## config.mk

```make
export PLATFORM = asap7
export DESIGN_NAME = led_flick_sequencer
export DESIGN_NICKNAME = d
export VERILOG_FILES = /design/src/rtl/led_flick_sequencer_pkg.sv /design/src/rtl/led_flick_next_step.sv /design/src/rtl/led_flick_sequencer.sv
export SDC_FILE = /design/constraint.sdc
export NUM_CORES = 1
export LEC_CHECK = 0
export BUFFER_PORTS_ARGS = -buffer_cell BUFx2_ASAP7_75t_R
export CAP_MARGIN = 0
export CORE_UTILIZATION = 59
export CORNER = BC
export DETAILED_ROUTE_END_ITERATION = 8
export PLACE_DENSITY = 0.81
export SLEW_MARGIN = 40
export SYNTH_ARGS = -nofsm -noshare
export SYNTH_HDL_FRONTEND = slang
export SYNTH_HIERARCHICAL = 1
export SYNTH_MINIMUM_KEEP_SIZE = 0
export SYNTH_SLANG_ARGS = --single-unit
```

## constraint.sdc

```tcl
# times in ps, capacitances in fF
create_clock -name clk -period 390 [get_ports clk]
set_input_delay 19.5 -clock clk [delete_from_list [all_inputs] [get_ports clk]]
set_output_delay 19.5 -clock clk [all_outputs]
set_load 1 [all_outputs]
```

## src/rtl/led_flick_sequencer_pkg.sv

```systemverilog
// Shared encodings, widths and count limits for the LED flick sequencer.
// The thermometer helper is used by the top to build the LED bar.
package led_flick_sequencer_pkg;

    localparam int COUNT_W = 5;
    localparam int LED_W   = 15;

    typedef enum logic [2:0] {
        ST_IDLE      = 3'd0,
        ST_UP15      = 3'd1,
        ST_DOWN5     = 3'd2,
        ST_UP10      = 3'd3,
        ST_DOWN0     = 3'd4,
        ST_UP5       = 3'd5,
        ST_DOWN0_END = 3'd6
    } seq_state_t;

    localparam logic [COUNT_W-1:0] CNT_MAX  = 5'd15;
    localparam logic [COUNT_W-1:0] CNT_TEN  = 5'd10;
    localparam logic [COUNT_W-1:0] CNT_FIVE = 5'd5;
    localparam logic [COUNT_W-1:0] CNT_FOUR = 5'd4;
    localparam logic [COUNT_W-1:0] CNT_ONE  = 5'd1;
    localparam logic [COUNT_W-1:0] CNT_ZERO = 5'd0;

    function automatic logic [LED_W-1:0] thermometer(input logic [COUNT_W-1:0] level);
        logic [LED_W-1:0] bar;
        bar = '0;
        for (int unsigned i = 0; i < LED_W; i++) begin
            bar[i] = (i < 32'(level));
        end
        return bar;
    endfunction

endpackage

```

## src/rtl/led_flick_next_step.sv

```systemverilog
// Pure next-step decode of the brightness sequence: given the current state,
// count and pending request, produce the values to load on the next tick.
module led_flick_next_step
    import led_flick_sequencer_pkg::*;
(
    input  logic               f,
    input  logic [COUNT_W-1:0] count,
    input  seq_state_t         state,
    output logic [COUNT_W-1:0] next_count,
    output seq_state_t         next_state,
    output logic               decision
);

    logic at_turn;

    always_comb begin
        next_state = state;
        next_count = count;
        decision   = 1'b0;
        at_turn    = (count == CNT_FOUR) || (count == CNT_ZERO);
        case (state)
            ST_IDLE: begin
                decision = 1'b1;
                if (f) begin
                    next_state = ST_UP15;
                    next_count = CNT_ONE;
                end else begin
                    next_count = CNT_ZERO;
                end
            end
            ST_UP15: begin
                if (count < CNT_MAX) begin
                    next_count = count + CNT_ONE;
                end else begin
                    next_state = ST_DOWN5;
                    next_count = CNT_MAX - CNT_ONE;
                end
            end
            ST_DOWN5: begin
                if (count != CNT_FOUR) begin
                    next_count = count - CNT_ONE;
                end else begin
                    decision   = 1'b1;
                    next_state = f ? ST_UP15 : ST_UP10;
                    next_count = CNT_FIVE;
                end
            end
            ST_UP10: begin
                if (count != CNT_TEN) begin
                    next_count = count + CNT_ONE;
                end else begin
                    next_state = ST_DOWN0;
                    next_count = CNT_TEN - CNT_ONE;
                end
            end
            ST_DOWN0: begin
                // Both count 4 and count 0 are decision points; only 0 can fall through to UP5.
                decision = at_turn;
                if (at_turn && f) begin
                    next_state = ST_UP10;
                    next_count = count + CNT_ONE;
                end else if (count == CNT_ZERO) begin
                    next_state = ST_UP5;
                    next_count = CNT_ONE;
                end else begin
                    next_count = count - CNT_ONE;
                end
            end
            ST_UP5: begin
                if (count != CNT_FIVE) begin
                    next_count = count + CNT_ONE;
                end else begin
                    next_state = ST_DOWN0_END;
                    next_count = CNT_FOUR;
                end
            end
            ST_DOWN0_END: begin
                if (count != CNT_ZERO) begin
                    next_count = count - CNT_ONE;
                end else begin
                    next_state = ST_IDLE;
                    next_count = CNT_ZERO;
                end
            end
            default: begin
                next_state = ST_IDLE;
                next_count = CNT_ZERO;
            end
        endcase
    end

endmodule

```

## src/rtl/led_flick_sequencer.sv

```systemverilog
// Button-triggered LED bar sequencer: synchronizes flick requests, divides the
// clock into sequence steps and walks the brightness pattern one step per tick.
module led_flick_sequencer
    import led_flick_sequencer_pkg::*;
#(
    parameter int unsigned TICK_DIV = 25_000_000
) (
    input  logic               clk,
    input  logic               rst_n,
    input  logic               enable,
    input  logic               flick,
    output logic [LED_W-1:0]   led,
    output logic [2:0]         state,
    output logic [COUNT_W-1:0] count,
    output logic               busy,
    output logic               done
);

    localparam int unsigned         PRESC_W    = $clog2(TICK_DIV);
    localparam logic [PRESC_W-1:0]  PRESC_LAST = PRESC_W'(TICK_DIV - 1);
    localparam logic [PRESC_W-1:0]  PRESC_ONE  = PRESC_W'(1);

    logic [1:0]         sync;
    logic               sync_prev;
    logic               sync_rise;
    logic               flick_pending;
    logic [PRESC_W-1:0] presc;
    logic               tick;
    logic               f;
    seq_state_t         cur_state;
    logic [COUNT_W-1:0] cur_count;
    seq_state_t         next_state;
    logic [COUNT_W-1:0] next_count;
    logic               decision;

    assign sync_rise = sync[1] & ~sync_prev;
    assign tick      = enable && (presc == PRESC_LAST);
    // A rise landing on the deciding tick counts immediately and also stays pending.
    assign f         = flick_pending | sync_rise;

    led_flick_next_step u_next_step (
        .f          (f),
        .count      (cur_count),
        .state      (cur_state),
        .next_count (next_count),
        .next_state (next_state),
        .decision   (decision)
    );

    always_ff @(posedge clk or negedge rst_n) begin
        if (!rst_n) begin
            sync          <= '0;
            sync_prev     <= 1'b0;
            flick_pending <= 1'b0;
            presc         <= '0;
        end else begin
            sync      <= {sync[0], flick};
            sync_prev <= sync[1];
            if (sync_rise) begin
                flick_pending <= 1'b1;
            end else if (tick && decision) begin
                flick_pending <= 1'b0;
            end
            if (enable) begin
                presc <= (presc == PRESC_LAST) ? '0 : presc + PRESC_ONE;
            end
        end
    end

    always_ff @(posedge clk or negedge rst_n) begin
        if (!rst_n) begin
            cur_state <= ST_IDLE;
            cur_count <= '0;
            done      <= 1'b0;
        end else begin
            done <= tick && (cur_state == ST_DOWN0_END) && (cur_count == CNT_ZERO);
            if (tick) begin
                cur_state <= next_state;
                cur_count <= next_count;
            end
        end
    end

    assign state = cur_state;
    assign count = cur_count;
    assign busy  = (cur_state != ST_IDLE);
    assign led   = thermometer(cur_count);

endmodule

```

Yosys cells after proc, flatten, opt, wreduce, memory -nomap -nowiden:

Index checks and enable logic that the tools add are counted.

* output and inout port bits: 25
* register bits: 38
* logic and storage cells: 83
* input bits: 4

* reduce and logical (&&, ||, !) cells: 12
* $lt $le $gt $ge: 16
* add/sub/neg operators: 3
* multiplexer cells: 24
* eq/ne operators: 18
* bitwise logic cells: 3

Operators by type and width (number)
* 4-bit by 5-bit less-than comparator with 1-bit output, first input constant: 7
* 5-bit two-way mux: 7
* 5-bit case mux with 7 select lines: 1
* 25-bit by 1-bit adder with 25-bit output, second input constant: 1
* 25-bit equality test, second input constant: 1
* 25-bit two-way mux: 1
* 3-bit two-way mux: 8
* 3-bit case mux with 7 select lines: 1
* 3-bit by 5-bit less-than comparator with 1-bit output, first input constant: 4
* 1-bit by 5-bit less-than comparator with 1-bit output, first input constant: 2
* 2-bit by 5-bit less-than comparator with 1-bit output, first input constant: 2
* 2-bit != test, second input constant: 5
* 5-bit by 3-bit != test with 1-bit output, second input constant: 2
* 3-bit equality test, second input constant: 3
* 8-bit AND reduction: 1
* 3-bit by 2-bit equality test with 1-bit output, second input constant: 2
* 5-bit by 1-bit adder with 5-bit output, second input constant: 1
* 5-bit by 3-bit equality test with 1-bit output, second input constant: 1
* 1-bit logical AND: 5
* 5-bit zero test: 1
* 5-bit by 4-bit less-than comparator with 1-bit output, second input constant: 1
* 5-bit by 4-bit != test with 1-bit output, second input constant: 1
* 5-bit nonzero test: 1
* 5-bit by 1-bit subtractor with 5-bit output, second input constant: 1
* other kinds (13): 16

Longest topological paths before layout:

Gate-level depths: netlist of run 1.

* depth in word-level cells: 6
* depth in mapped cells: 9
* mapped depth without buffers: 9

Modules after synthesis:

The synthesis of run 1 kept the hierarchy.

By module, submodules not included
* led_flick_sequencer: area each 31.172 µm², instances 1, cells each 210, seq. area each 14.405 µm²
* led_flick_next_step: area each 8.296 µm², instances 1, cells each 83, seq. area each 0.000 µm²

Worst setup path after synthesis of run 1:

Ideal clock, no wire load.

* kind: reg2reg
* from: reg cur_count[1], in the netlist count[1]
* to: reg cur_count[1], in the netlist count[1]
* arrival: 257.1 ps
* setup time: 5.5 ps
* data required time: 384.5 ps
* period minus slack after synthesis: 262.6 ps
* buffers on the path: 1
* stages on the path, launching flop included: 10
* slack: 127.4 ps
* cells stage by stage: DFFASRHQNx1 INVx1 BUFx6f OR4x1 OA211x2 AO32x1 OR3x1 AND2x4 OR4x2 OA21x2

* word-level cells in the longest chain between the ends: 5
* elaborated cells between the ends (all ways): 19
* those cells by class: add/sub: 2; order compare: 1; eq/ne: 4; mux: 8; reduce/logical: 4

RTL lines
* start: declaration: RTL line led_flick_sequencer.sv:31 `logic [COUNT_W-1:0] cur_count;`
* start signal: assignment: RTL line led_flick_sequencer.sv:79 `cur_count <= next_count;`
* parallel branches: the longest is 4 deep, another holds 5-bit by 1-bit subtractor with 5-bit output
* 5-bit case mux with 7 select lines (*): RTL line led_flick_next_step.sv:21 `case (state)`
* named net next_count[1]: RTL line led_flick_sequencer.sv:33 `logic [COUNT_W-1:0] next_count;`

Mark *: on every way through the listed nets, which the timed path passes.
A chain may end at the register's enable or synchronous reset.

Worst setup path after layout of run 1:

Ends and elaborated chain as after synthesis.

==> results of run 1 <==
-- path summary, 6_finish.rpt --
check,startpoint,cells past startpoint,to
min reg2reg,sync[0]$_DFF_PN0_,1,sync[1]$_DFF_PN0_
min,rst_n,1,presc[20]$_DFFE_PN0P_
max,count[1]$_DFFE_PN0P_,8,count[1]$_DFFE_PN0P_
max in group asynchronous,rst_n,1,presc[1]$_DFFE_PN0P_
min in group clk,enable,3,presc[0]$_DFFE_PN0P_
max reg2reg,count[1]$_DFFE_PN0P_,8,count[1]$_DFFE_PN0P_
-- cell usage in the layout (no fill, tap or decap), types with 7 or more instances in the layout --
cell and instances:
BUFx2 39, DFFASRHQNx1 38, TIEHIx1 38, INVx1 35, OR4x1 24, OR3x1 16
OA21x2 16, NOR2x1 16, AND3x1 15, AO21x1 15, OAI21x1 12, AND2x2 11
OR5x1 11, XNOR2x2 11, OA211x2 8, NAND2x1 7, XOR2x2 7
-- routing by layer --
layer	global-route usage [%]	vias to the layer above
M1	-	1125
M2	22.3	1611
M3	16.8	225
M4	2.58	22
M5	2.02	0
M6	0	0
M7	0	-
-- through the flow --
step                      util [%]  total power [W]  std cells  setup WS (ps)
after floorplan                  -         0.000336        330            127
after global placement        67.8         0.000349        398            117
after detailed placement      67.8         0.000352        398            112
after CTS                     68.9         0.000418        408            111
after global routing          69.0         0.000432        409            100
final                         69.0         0.000419        409            106
-- state kept, by name (all words and copies together) (netlist names) --
name	cells
sync_prev	1
flick_pending	1
state	3
sync	2
done	1
presc	25
count	5
-- synthesized netlist by cell type, types with 10 or more instances --
| library cell | instances | share of area (%) |
|---|---|---|
| OR3x1 | 16 | 3.5 |
| OAI21x1 | 12 | 3.5 |
| INVx1 | 35 | 3.9 |
| NOR2x1 | 16 | 3.5 |
| AND2x2 | 11 | 2.4 |
| BUFx2 | 10 | 1.8 |
| AO21x1 | 15 | 3.3 |
| DFFASRHQNx1 | 38 | 36 |
| OR4x1 | 24 | 6.2 |
| XNOR2x2 | 11 | 4.5 |
| OA21x2 | 16 | 4.1 |
| OR5x1 | 11 | 3.3 |
| AND3x1 | 15 | 3.3 |
-- report_power, final --
| part | internal [W] | switching (W) |
|---|---|---|
| Combinational | 0.0000841 | 0.0000637 |
| Clock | 0.0000239 | 0.0000449 |
| Sequential | 0.000157 | 0.0000448 |
-- critical path: cells and delay by family (launching register included) --
kind / cells / cell delay [ps]
flip-flops: 1 / 55
buffers and inverters: 1 / 43
AO/OA/AOI/OAI: 3 / 72
AND/OR/NAND/NOR: 4 / 108
-- kinds of logic after synthesis --
group           after synthesis  share of synthesized area [%]
other cells                   1                          0.111
flops                        38                           36.5
buf+inv                      53                           8.53
simple gates                123                           31.0
xor+xnor                     18                           7.31
compound gates               60                           16.5
-- repair_timing --
action	4_1_cts	5_1_grt
hold endpoints to repair	2	1
resized for setup	0	0
hold buffers	3	1
-- cell type report --
type,instances,area (um^2)
inverters,35,1.53
clock buffers,7,0.510
multi-input cells,201,21.7
well taps,58,1.69
flip-flops and latches,38,14.4
tie cells,38,1.66
fillers,332,19.6
repair buffers,32,2.33
==> impl_metrics.yaml, run 1 <==
clock_tree:
  cts-root-buf: "BUFx2"
  worstSkewPairLatency_ps: 38
  cts-htree-levels: 2
  cts.clk_slew.worst_paths_ps: 24
  cts_tree: "built"
  cts_buffer_depth: 2
  cts_setup_buffers: 0
  clock_sinks: 38
  cts_made_buffers: 5
synthesis:
  avgSynthCellArea_um2: 0.135
  synth_cells: 293
  async_flop_share_pct: 100
  ys_types: 35
  yosysWarnings: 33
  synth_ff_type: "DFFASRHQNx1"
  synthesis.area_um2: 39.5
  ys_ff_latch: 38
  yosysSeqAreaShare_pct: 36.5
critical_path:
  slowest_stage: "DFFASRHQNx1"
  crit_required_ps: 426
  ff2ff_setup_slack_ps: 106
  arrival_ps: 319
  start_kind: "flip-flop"
  cp_cell_sequence: "INVx1 -> OR4x1 -> OA211x2 -> AO32x1 -> OR3x1 -> AND2x4 -> OR4x2 -> OA21x2"
  critPathMaxFanout: 17
  end_kind: "flip-flop"
  criticalPathCategory: "reg2reg"
  slowest_delay_ps: 55
drt:
  antenna_left: 0
  remaining_drc_errors: 0
  m2_length_um: 269
  vias: 2983
  routed_via_density: 7.29
  drt-initial-drc-count: 168
  routed_wl_um: 720
  post_drt_wl_per_cell_um: 1.76
  first_pass_iters: 4
  wl_m3_um: 354
  top_layer_used: "M5"
  m4_length_um: 82
sta:
  holdWs_ps: 1.08
  finClkSkew_ps: 3.87
  timing.fmax_mhz: 3530
  setup_violations: 0
  fin_crit_ps: 284
  tightest_slew_ps: 126
  rsz0062_at_grt: "no"
  tns_ps: 0
  drv_slew: 0
  post-route-period-util_pct: 72.7
  final_hold_viol_count: 0
  slew_headroom_pct: 60.7
finish:
  diodes: 0
  stdcell_area_um2: 43.8
  drive_gt1_share_pct: 30.8
  synthToLayoutAreaGrowth_pct: 10.9
  final_nets: 355
grt:
  grtUsageTotal_pct: 8.91
  grt_max_degree: 39
  grt_overflow_total: 0
  grt_pass1_vias: 2658
  grt_pass1_wl_mm: 1.20
run:
  max_cap_viol_count: 0
hold_path:
  hp-class: "in2async"
floorplan:
  die_h_um: 10.2
  die_area_um2: 104
  initial_core_util_pct: 62.2
  fp.dieW_um: 10.2
  coreArea_um2: 63.4
  rows: 29
  pin_count: 29
power_and_ir_drop:
  leakagePower_nw: 22.7
  vdd.ir_drop.worst_v: 0.00217
  p_per_area_nw_per_um2: 9560
placement:
  port_buffers: 28
  dp_hpwl_um: 528
  placed_area_um2: 43.0
  place_congestion: 0.583
status:
  status: "finished, final reports clean"
Note: power is estimated with default switching activity, not from simulation.
==> run 2, diff against run 1 <==
clock period = 282 ps   (was 390 ps; I/O delays follow)
==> impl_metrics.yaml, run 2 (synthesis gave the netlist of run 1 again) <==
finish:
  drive_gt1_share_pct: 34.0
  final_common_cell: "BUFx2"
  synthToLayoutAreaGrowth_pct: 14.6
  stdcell_count: 426
  largest-register: "presc"
  largest_reg_flops: 25
  diodes: 0
  layout_common_cells: "BUFx2 (40), DFFASRHQNx1 (38), TIEHIx1 (38)"
  final_core_util_pct: 71.3
  final_nets: 371
clock_tree:
  cts_resized: 0
  worstSkewPairLatency_ps: 40
  cts-root-buf: "BUFx2"
  cts_buffer_depth: 2
  cts-htree-levels: 2
  cts.clk_slew.worst_paths_ps: 24
  clock_sinks: 38
  cts_tree: "built"
  cts_made_buffers: 5
floorplan:
  fp.dieW_um: 10.2
  die_area_um2: 104
  die_h_um: 10.2
  rows: 29
  initial_core_util_pct: 62.2
  coreArea_um2: 63.4
  pin_count: 29
sta:
  rsz0062_at_grt: "no"
  timing.fmax_mhz: 3790
  fin_crit_ps: 264
  tns_ps: 0
  finClkSkew_ps: 3.89
  final_hold_viol_count: 0
  setup_violations: 0
  slew_headroom_pct: 59.8
  tightest_slew_ps: 128
  drv_slew: 0
  post-route-period-util_pct: 93.6
drt:
  vias: 3012
  routed_via_density: 7.07
  antenna_left: 0
  remaining_drc_errors: 0
  routed_wl_um: 731
  post_drt_wl_per_cell_um: 1.72
  drt-initial-drc-count: 99
  first_pass_iters: 4
critical_path:
  end_kind: "flip-flop"
  slowest_delay_ps: 54
  critPathMaxFanout: 11
  criticalPathCategory: "reg2reg"
  arrival_ps: 301
  slowest_stage: "DFFASRHQNx1"
  crit_required_ps: 320
  critPathBufInv: 1
  critPathTopFamily: "simple AND/OR/NAND/NOR gates"
  start_kind: "flip-flop"
  cp_cell_sequence: "INVx1 -> OR4x1 -> OA211x2 -> AO32x1 -> OR3x1 -> AND2x4 -> OR4x2 -> OA21x2"
power_and_ir_drop:
  p_per_area_nw_per_um2: 13100
  vdd.ir_drop.worst_v: 0.00289
  power_w: 0.000594
  leakagePower_nw: 24.0
grt:
  grt_pass1_wl_mm: 1.20
  grt_overflow_total: 0
  grt_pass1_vias: 2654
  grtUsageTotal_pct: 9.01
  grt_max_degree: 39
placement:
  port_buffers: 28
  dp_hpwl_um: 555
  dp.cells: 413
  place_congestion: 0.591
hold_path:
  hp-class: "in2async"
run:
  max_cap_viol_count: 0
status:
  status: "finished, final reports clean"
==> run 2: changes by cell type in the layout (fill, tap and decap cells not counted) <==
cell and delta:
BUFx2 +1, BUFx3 +15, INVx3 +1
==> run 2: area by class of cell <==
| type | count | area, um^2 |
|---|---|---|
| multi-input combinational | 201 | 21.7 |
| fill | 359 | 18.2 |
| sequential | 38 | 14.4 |
| timing repair buffer | 48 | 3.72 |
| tap | 58 | 1.69 |
| tie | 38 | 1.66 |
| inverter | 35 | 1.53 |
| clock buffer | 7 | 0.510 |
| clock inverter | 1 | 0.0729 |
==> run 2: path summary, 6_finish.rpt <==
| kind | slack [ps] | end | startpoint | cells after the start |
|---|---|---|---|---|
| worst max-delay path | 18 | count[1]$_DFFE_PN0P_ | count[2]$_DFFE_PN0P_ | 8 |
| worst min-delay path | 4 | count[4]$_DFFE_PN0P_ | rst_n | 2 |
| worst max register to register | 18 | count[1]$_DFFE_PN0P_ | count[2]$_DFFE_PN0P_ | 8 |
| worst min register to register | 33 | sync[1]$_DFF_PN0_ | sync[0]$_DFF_PN0_ | 1 |
| max in group asynchronous | 249 | sync_prev$_DFF_PN0_ | rst_n | 2 |
| min in group clk | 4 | presc[0]$_DFFE_PN0P_ | enable | 3 |
==> run 2: power breakdown <==
part / internal, W / switching (W)
logic: 0.000123 / 0.0000967
clock network: 0.0000349 / 0.0000661
registers: 0.000217 / 0.0000560
total: 0.000375 / 0.000219
==> run 2: timing repair <==
item,CTS,global route
setup buffers,0,0
setup endpoints to repair,0,0
endpoints found under the hold margin,41,0
hold buffers,5,0
==> run 2: per-layer routing <==
| layer | routed length (um) | global-route usage [%] | vias to the layer above |
|---|---|---|---|
| M4 | 88 | 2.54 | 33 |
| M7 | 0 | 0 | - |
| M3 | 349 | 16.9 | 210 |
| M6 | 0 | 0 | 0 |
| M5 | 22 | 2.98 | 0 |
| M1 | - | - | 1158 |
| M2 | 271 | 21.9 | 1611 |
==> run 2: per-stage QoR <==
step / hold slack (ps) / setup WS (ps) / instance area [um^2]
2_1_floorplan: -2.80 / 19.4 / 41.1
3_3_place_gp: 15.2 / 26.4 / 44.3
3_5_place_dp: 15.2 / 22.9 / 44.3
4_1_cts: 3.16 / 20.4 / 45.2
5_1_grt: 2.51 / 14.9 / 45.2
6_report: 4.32 / 18.2 / 45.2
==> run 3, diff against run 2 <==
ABC_AREA = 1   (was unset)
PLACE_DENSITY = 0.8   (was 0.81)
==> impl_metrics.yaml, run 3 <==
synthesis:
  yosysTopAreaCellShare_pct: 30.8
  yosysMostFrequentCell: "INVx1"
  synth_top_cell_by_area: "DFFASRHQNx1"
  synth_cells: 365
  yosysSeqAreaShare_pct: 30.8
  synthesis.area_um2: 46.8
  async_flop_share_pct: 100
  synthTopCellsByCount: "INVx1 (55), NAND2x1 (52), NOR2x1 (51)"
  ys_ff_latch: 38
  ys_types: 38
  synth_ff_type: "DFFASRHQNx1"
  avgSynthCellArea_um2: 0.128
  synth_area_leaders: "DFFASRHQNx1 (31%), NAND2x1 (9.7%), NOR2x1 (9.5%), OAI21x1 (5.7%), INVx1 (5.1%)"
  yosysWarnings: 33
finish:
  final_common_cell: "INVx1"
  diodes: 0
  largest-register: "presc"
  layout_common_cells: "INVx1 (55), NAND2x1 (52), NOR2x1 (51)"
  drive_gt1_share_pct: 25.2
  largest_reg_flops: 25
  stdcell_area_um2: 52.2
  final_nets: 438
  synthToLayoutAreaGrowth_pct: 11.6
drt:
  post_drt_wl_per_cell_um: 1.58
  m2_length_um: 310
  routed_wl_um: 785
  m4_length_um: 70
  drt-initial-drc-count: 65
  first_pass_iters: 3
  routed_via_density: 6.15
  antenna_left: 0
  remaining_drc_errors: 0
  vias: 3059
  wl_m3_um: 396
grt:
  grtUsageTotal_pct: 8.43
  grt_max_degree: 39
  grt_overflow_total: 0
  grt_pass1_wl_mm: 1.34
  grt_pass1_vias: 2948
critical_path:
  start_kind: "flip-flop"
  slowest_delay_ps: 58
  slowest_stage: "DFFASRHQNx1"
  critPathMaxFanout: 10
  cpMostUsedCell: "NAND2x2"
  arrival_ps: 248
  end_kind: "flip-flop"
  crit_required_ps: 309
  criticalPathCategory: "reg2reg"
  cp_cell_sequence: "INVx2 -> NOR2x2 -> NAND2x2 -> OAI21x1 -> NAND2x2 -> NOR3x1 -> NAND2x2 -> INVx1 -> OAI21x1"
status:
  status: "finished, final reports clean"
sta:
  timing.fmax_mhz: 4510
  fin_crit_ps: 222
  drv_slew: 0
  rsz0062_at_grt: "no"
  post-route-period-util_pct: 78.6
  slew_headroom_pct: 61.6
  final_hold_viol_count: 0
  tightest_slew_ps: 123
  final.setup.worst_slack_ps: 60.4
  tns_ps: 0
  setup_violations: 0
  finClkSkew_ps: 3.36
placement:
  placed_area_um2: 51.4
  pre_cts_ws_ps: 62.7
  dp_hpwl_um: 647
  port_buffers: 28
  place_congestion: 0.571
clock_tree:
  clock_sinks: 38
  cts-htree-levels: 2
  cts.clk_slew.worst_paths_ps: 24
  cts_setup_buffers: 0
  cts_buffer_depth: 2
  cts_made_buffers: 5
  cts_resized: 0
  cts_tree: "built"
  worstSkewPairLatency_ps: 38
  cts-root-buf: "BUFx2"
floorplan:
  die_h_um: 10.9
  die_area_um2: 119
  pin_count: 29
  coreArea_um2: 76.5
  initial_core_util_pct: 61.1
  fp.dieW_um: 10.9
  rows: 32
power_and_ir_drop:
  leakagePower_nw: 30.0
  vdd.ir_drop.worst_v: 0.00350
  p_per_area_nw_per_um2: 9160
hold_path:
  hp-class: "in2reg"
run:
  max_cap_viol_count: 0
==> run 3: changes by cell type after synthesis, sizes merged, moves of 10 or more <==
cell / delta
OR3: -15
OR5: -10
NAND2: +55
BUF: -11
NOR2: +46
INV: +31
OR4: -24
OAI21: +11
==> run 3: power breakdown <==
part	switching [W]	internal, W	total, W	leakage [nW]
combinational	0.0000870	0.0000620	0.000149	25.3
sequential	0.0000378	0.000190	0.000228	4.35
clock	0.0000612	0.0000400	0.000101	0.370
==> run 3: final cells by class <==
type | count | area, um^2
multi-input combinational | 253 | 28.3
fill | 427 | 24.3
sequential | 38 | 14.4
inverter | 66 | 3.09
timing repair buffer | 32 | 2.33
tap | 64 | 1.87
tie | 38 | 1.66
clock buffer | 6 | 0.539
==> run 3: stage by stage <==
step | hold slack [ps] | util (%) | instances | power, W
2_1_floorplan | -2.80 | - | 402 | 0.000363
3_3_place_gp | 15.2 | 67.1 | 487 | 0.000377
3_5_place_dp | 15.3 | 67.1 | 487 | 0.000380
4_1_cts | 3.77 | 68.2 | 497 | 0.000480
5_1_grt | 3.25 | 68.2 | 497 | 0.000493
6_report | 4.35 | 68.2 | 497 | 0.000478
==> run 3: timing repair <==
action                                 4_1_cts  5_1_grt
hold buffers                                 4        0
endpoints found under the hold margin       30        0
setup endpoints to repair                    0        0
==> run 3: cells by family after synthesis <==
family	after synthesis	share of synthesized area (%)
AND/OR/NAND/NOR	179	40.8
other	1	0.0935
AO/OA/AOI/OAI	57	13.8
buffers and inverters	73	8.63
flip-flops	38	30.8
XOR/XNOR	17	5.86
==> run 3: per-layer routing <==
metal	global-route usage, %	vias to the layer above	share of wire (%)
M7	0	-	0
M6	0	0	0
M5	0.938	0	0.89
M4	2.21	10	8.9
M3	17.9	150	50
M2	19.6	1665	39
M1	-	1234	-
==> run 3: path summary, 6_finish.rpt <==
path | slack [ps] | endpoint | from | cells past startpoint
min in group asynchronous | 4 | presc[1]$_DFFE_PN0P_ | rst_n | 2
worst max register to register | 60 | state[1]$_DFFE_PN0P_ | count[1]$_DFFE_PN0P_ | 9
worst min-delay path | 4 | presc[0]$_DFFE_PN0P_ | enable | 2
worst min register to register | 32 | sync[1]$_DFF_PN0_ | sync[0]$_DFF_PN0_ | 1
worst max-delay path | 60 | state[1]$_DFFE_PN0P_ | count[1]$_DFFE_PN0P_ | 9
max in group asynchronous | 251 | count[1]$_DFFE_PN0P_ | rst_n | 2
==> run 3: critical path: cells and delay by family, from the launching register on <==
kind                   cells  cell delay [ps]
AO/OA/AOI/OAI              2               26
buffers and inverters      2               36
AND/OR/NAND/NOR            5               87
flip-flops                 1               58
